`src/rtl/stream_arbiter_pkg.sv`:
```
// Shared types and helpers for the round-robin stream arbiter.
// Latency: n/a (declarations only).
// Backpressure: n/a.
package stream_arbiter_pkg;

    // Arbiter FSM: IDLE picks a new winner each beat, LOCK holds one port for a burst
    typedef enum logic {
        ST_IDLE = 1'b0,
        ST_LOCK = 1'b1
    } state_e;

    // Grant index width; a 2-port arbiter still needs one bit
    function automatic int gw_of(input int n);
        return (n <= 2) ? 1 : $clog2(n);
    endfunction

endpackage

```
`src/rtl/stream_arbiter_pick.sv`:
```
// Round-robin winner search starting at ptr, wrapping at NUM_PORTS-1.
// Latency: purely combinational.
// Backpressure: none; caller gates the grant with output-slot availability.
module stream_arbiter_pick #(
    parameter int NUM_PORTS = 4,
    parameter int GW        = 2
) (
    input  logic [NUM_PORTS-1:0] req,
    input  logic [GW-1:0]        ptr,
    output logic [GW-1:0]        winner,
    output logic                 any
);

    // First requester found in the order ptr, ptr+1, ... (mod NUM_PORTS)
    always_comb begin
        int idx;
        idx    = 0;
        winner = '0;
        any    = 1'b0;
        for (int i = 0; i < NUM_PORTS; i++) begin
            idx = int'(ptr) + i;
            if (idx >= NUM_PORTS) begin
                idx = idx - NUM_PORTS;
            end
            if (!any && req[idx]) begin
                any    = 1'b1;
                winner = GW'(idx);
            end
        end
    end

endmodule

```
`src/rtl/stream_arbiter.sv`:
```
// Round-robin burst arbiter: NUM_PORTS valid/ready streams onto one tagged output stream.
// Latency: 1 cycle from input acceptance to oValid_BM; 1 beat/cycle sustained.
// Backpressure: one-entry output register; upstream ready only when that slot is empty or draining.
module stream_arbiter
    import stream_arbiter_pkg::*;
#(
    parameter int NUM_PORTS = 4,
    parameter int WIDTH     = 8
) (
    input  logic                          iCLK,
    input  logic                          iRST,
    input  logic [NUM_PORTS-1:0]          iValid_AM,
    output logic [NUM_PORTS-1:0]          oReady_AM,
    input  logic [NUM_PORTS*WIDTH-1:0]    iData_AM,
    input  logic [NUM_PORTS-1:0]          iLast_AM,
    output logic                          oValid_BM,
    input  logic                          iReady_BM,
    output logic [WIDTH-1:0]              oData_BM,
    output logic                          oLast_BM,
    output logic [gw_of(NUM_PORTS)-1:0]   oGrant_BM
);

    localparam int GW = gw_of(NUM_PORTS);

    state_e          state_q, state_d;
    logic [GW-1:0]   ptr_q, ptr_d;
    logic [GW-1:0]   gnt_q, gnt_d;
    logic            valid_q, valid_d;
    logic [WIDTH-1:0] data_q, data_d;
    logic            last_q, last_d;
    logic [GW-1:0]   grant_q, grant_d;

    logic [GW-1:0]   pick_winner;
    logic            pick_any;
    logic            slot_free;
    logic [GW-1:0]   sel;
    logic            sel_vld;
    logic [WIDTH-1:0] sel_data;
    logic            sel_last;
    logic            in_xfer;

    stream_arbiter_pick #(
        .NUM_PORTS (NUM_PORTS),
        .GW        (GW)
    ) u_pick (
        .req    (iValid_AM),
        .ptr    (ptr_q),
        .winner (pick_winner),
        .any    (pick_any)
    );

    // Output slot can take a beat when empty or when its current beat leaves this cycle
    assign slot_free = ~valid_q | iReady_BM;

    // Select the serviced port and drive its ready; data never feeds ready
    always_comb begin
        sel       = (state_q == ST_LOCK) ? gnt_q : pick_winner;
        sel_vld   = (state_q == ST_LOCK) ? iValid_AM[gnt_q] : pick_any;
        sel_data  = '0;
        sel_last  = 1'b0;
        for (int p = 0; p < NUM_PORTS; p++) begin
            if (GW'(p) == sel) begin
                sel_data = iData_AM[p*WIDTH +: WIDTH];
                sel_last = iLast_AM[p];
            end
        end
        oReady_AM = '0;
        if (iRST && ((state_q == ST_LOCK) || pick_any)) begin
            oReady_AM[sel] = slot_free;
        end
        in_xfer = iRST & sel_vld & slot_free;
    end

    // Next-state: burst lock/unlock, pointer advance past the finishing port, output register load
    always_comb begin
        state_d = state_q;
        ptr_d   = ptr_q;
        gnt_d   = gnt_q;
        if (in_xfer) begin
            if (sel_last) begin
                state_d = ST_IDLE;
                ptr_d   = (sel == GW'(NUM_PORTS - 1)) ? '0 : sel + GW'(1);
            end else begin
                state_d = ST_LOCK;
                gnt_d   = sel;
            end
        end
        valid_d = in_xfer | (valid_q & ~iReady_BM);
        data_d  = in_xfer ? sel_data : data_q;
        last_d  = in_xfer ? sel_last : last_q;
        grant_d = in_xfer ? sel : grant_q;
    end

    // State and output register; reset drops any burst in flight and the held beat
    always_ff @(posedge iCLK or negedge iRST) begin
        if (!iRST) begin
            state_q <= ST_IDLE;
            ptr_q   <= '0;
            gnt_q   <= '0;
            valid_q <= 1'b0;
            data_q  <= '0;
            last_q  <= 1'b0;
            grant_q <= '0;
        end else begin
            state_q <= state_d;
            ptr_q   <= ptr_d;
            gnt_q   <= gnt_d;
            valid_q <= valid_d;
            data_q  <= data_d;
            last_q  <= last_d;
            grant_q <= grant_d;
        end
    end

    assign oValid_BM = valid_q;
    assign oData_BM  = data_q;
    assign oLast_BM  = last_q;
    assign oGrant_BM = grant_q;

endmodule
```
`config.mk`:
```
export PLATFORM = asap7
export DESIGN_NAME = stream_arbiter
export DESIGN_NICKNAME = d
export VERILOG_FILES = /design/src/rtl/stream_arbiter_pkg.sv /design/src/rtl/stream_arbiter_pick.sv /design/src/rtl/stream_arbiter.sv
export SDC_FILE = /design/constraint.sdc
export NUM_CORES = 1
export LEC_CHECK = 0
export ABC_AREA = 1
export BUFFER_PORTS_ARGS = -buffer_cell BUFx4_ASAP7_75t_R
export CAP_MARGIN = 10
export CORE_MARGIN = 1
export CORE_UTILIZATION = 50
export CORNER = BC
export CTS_BUF_LIST = BUFx4_ASAP7_75t_R BUFx8_ASAP7_75t_R BUFx16f_ASAP7_75t_R
export DETAILED_ROUTE_END_ITERATION = 10
export PLACE_DENSITY = 0.77
export RECOVER_POWER = 25
export SLEW_MARGIN = 20
export SYNTH_ARGS = -nofsm -noshare
export SYNTH_HDL_FRONTEND = slang
export SYNTH_SLANG_ARGS = --single-unit
export TNS_END_PERCENT = 1
```
`constraint.sdc`:
```
# times in ps, capacitances in fF
create_clock -name iCLK -period 310 [get_ports iCLK]
set_input_delay 0 -clock iCLK [delete_from_list [all_inputs] [get_ports iCLK]]
set_output_delay 0 -clock iCLK [all_outputs]
set_load 1 [all_outputs]
```
==> impl_results.md <==
- Sequential area share after synthesis: 0.242
- Drt drc: 0
- Antenna-violating nets left: 0
- Slew Viols, Final: 0
- # H-tree levels: 1
- Crit path largest cell delay: 44 ps
- CP max stage cell: DFFASRHQNx1
- Worst-Skew Late Latency: 38 ps
- GPL Wtd Cong: 0.532
- Most common flop cell mapped by yosys: DFFASRHQNx1
- CP endpoint kind: register
- Via count: 2333
- Fin nets: 382
- Least-Margin Pin Slew: 63.3 ps
- DIE AREA: 86.4 um2
- Crit share post-route: 0.977
- Max Fclk: 3300 MHz
- TNS Setup: 0 ps
- Clock Skew: 1.43 ps
- Antenna diodes: 0
- Syn_area_per_cell: 0.118 um2
- Via density per instance: 5.98
- Cell variety after synth: 31
- Gr busiest metal: M2
- Crit path arrival time: 330 ps
- Hold crit path type: input port to register
- Relative slew slack: 0.802
- Routed wire length per instance: 1.63 um
- Data required, critical path: 337 ps
- Fin cells: 390
- Max Cap Viol: 0
- Synth top cells by count: 32 x INVx1, 31 x NAND2x1, 31 x NOR2x1
- CTS tree: done
- Synth-to-layout area growth: 40.7%
- Worst setup SP type: register
- Yosys top cell area share: 0.242
- Critical path class: register to register
- Delay-heaviest family, CP: compound AO/OA/AOI/OAI gates
- Clk root buf: BUFx4
- DRT Pass-1 Iters: 4
- Most common cell in the synthesized netlist: INVx1
- Detailed Place HPWL: 496 um
- Post-synthesis cell count: 226
- Hold Fails Final Rpt: 0
- Yosys warns: 1
- Asr flop ratio synth: 1.00
- Io pins: 59
- CP Cell Sequence: BUFx6f, INVx3, NAND2x1, NAND2x1, NOR2x1, AOI21x1, NAND3x1, AOI21x1, BUFx3, AND2x2, AO21x1, OAI21x1, AOI22x1, BUFx2
- Run status: finished clean
- Fin area: 37.5 um2
- Starting DRT DRC Count: 21
- Num CTS Buffers: 3
- Yosys reg bits: 17
- Rows: 26
- Tot GR Track Use: 0.0932
- M3 usage: 0.193
- Post-synth top area cell: DFFASRHQNx1
- Core area: 50.8 um2
- Ranking of synthesized cells by area: DFFASRHQNx1 24%, NAND2x1 10%, NOR2x1 10%, OAI21x1 9.2%, AOI21x1 7.9%
- Port Buffers: 58
- Hold slack final: 2.22 ps
- First-pass GRT wire length: 1.05 mm
- Buf/Inv on CP: 4
- Post-layout minimum cycle time: 303 ps
- Vias in the first global route: 2275
- M2 usage: 0.201
- Die height: 9.30 um
- CP max FO: 16
- Final WL: 635 um
- Clk slew on worst S/H paths: 16 ps
- Cells after DPL: 351
- Total grt overflow: 0
- Initial Utilization: 0.524
- Placed cell areas: 34.4 um2
- CTS Sinks: 17
- Max clock buf depth: 2
- Largest net degree at the start of global routing: 18
- Die width: 9.30 um
- M4 Use GR: 0.0356
- Final setup viols: 0
- Share of cells above drive strength 1: 0.399
- RSZ-0062 raised after global routing: true
- Mapped Area: 26.6 um2
[final timing paths]
| check | slack [ps] | end | cells past startpoint | startpoint |
|---|---|---|---|---|
| max | 7 | oData_BM[4]$_DFFE_PN0P_ | 14 | ptr_q[0]$_DFFE_PN0P_ |
| min | 2 | oData_BM[0]$_DFFE_PN0P_ | 5 | iData_AM[24] |
| max reg2reg | 7 | oData_BM[4]$_DFFE_PN0P_ | 14 | ptr_q[0]$_DFFE_PN0P_ |
| min reg2reg | 40 | oData_BM[6]$_DFFE_PN0P_ | 1 | oData_BM[6]$_DFFE_PN0P_ |
| max in group asynchronous | 290 | gnt_q[1]$_DFFE_PN0P_ | 4 | iRST |
| min in group asynchronous | 8 | oData_BM[5]$_DFFE_PN0P_ | 4 | iRST |
[logic make-up (layout without fill, tap and decap cells)]
family	count (synthesis)	count (layout)	synth area share
buf+inv	44	140	0.103
flops	17	17	0.242
xor+xnor	2	2	0.0120
simple gates	93	93	0.346
compound gates	69	69	0.296
other cells	1	17	0.00164
[worst min-delay path, cell delays in order]
cell     delay (ps)
BUFx4            15
AO22x2           14
AOI21x1           5
BUFx2            12
AOI21x1           6
[cells in the final DEF, fill, tap and decap left out, types with 2 or more instances in the layout]
cell type | synthesis | final
AO21x1 | 13 | 13
AND2x2 | 5 | 5
AOI22x1 | 4 | 4
AO22x2 | 2 | 2
OA21x2 | 7 | 7
NOR2x1 | 31 | 30
AOI21x1 | 18 | 18
NOR2x2 | 3 | 4
DFFASRHQNx1 | 17 | 17
BUFx2 | 3 | 31
TIEHIx1 | 1 | 17
NAND2x2 | 4 | 4
NOR3x1 | 4 | 4
NAND3x1 | 5 | 5
NAND2x1 | 31 | 31
INVx1 | 32 | 32
BUFx3 | 3 | 12
OAI21x1 | 21 | 21
BUFx4 | 0 | 61
AND3x1 | 8 | 8
[area by class of cell]
cell class,count,area (um2)
clock buffers,3,0.306
clock inverters,1,0.0583
fillers,277,13.3
inverters,34,1.56
multi-input cells,164,17.5
flip-flops and latches,17,6.44
well taps,52,1.52
tie cells,17,0.744
repair buffers,102,9.37
[state kept, by name, summed over array words and instances, names as in the netlist]
| signal | cells |
|---|---|
| oGrant_BM | 2 |
| oLast_BM | 1 |
| gnt_q | 2 |
| ptr_q | 2 |
| oData_BM | 8 |
| state_q | 1 |
| oValid_BM | 1 |
[layer usage]
metal | wire (um) | vias up
M7 | 0 | -
M4 | 77 | 34
M2 | 219 | 1193
M5 | 24 | 2
M3 | 313 | 168
M6 | 0 | 0
M1 | - | 936
[stage by stage]
step | setup WS [ps] | util
3_5_place_dp | 14.9 | 0.678
4_1_cts | 3.19 | 0.729
5_1_grt | -0.440 | 0.737
3_3_place_gp | 20.1 | 0.678
6_report | 7.15 | 0.737
2_1_floorplan | 38.8 | -
[timing repair]
action,CTS,global route
endpoints found under the hold margin,26,0
hold buffers,31,0
resized for setup,0,1
endpoints found under the setup margin,0,7
setup buffers,0,4
Power is not shown: default switching activity piles up to over one toggle a cycle in this logic, so the estimate is an artifact.
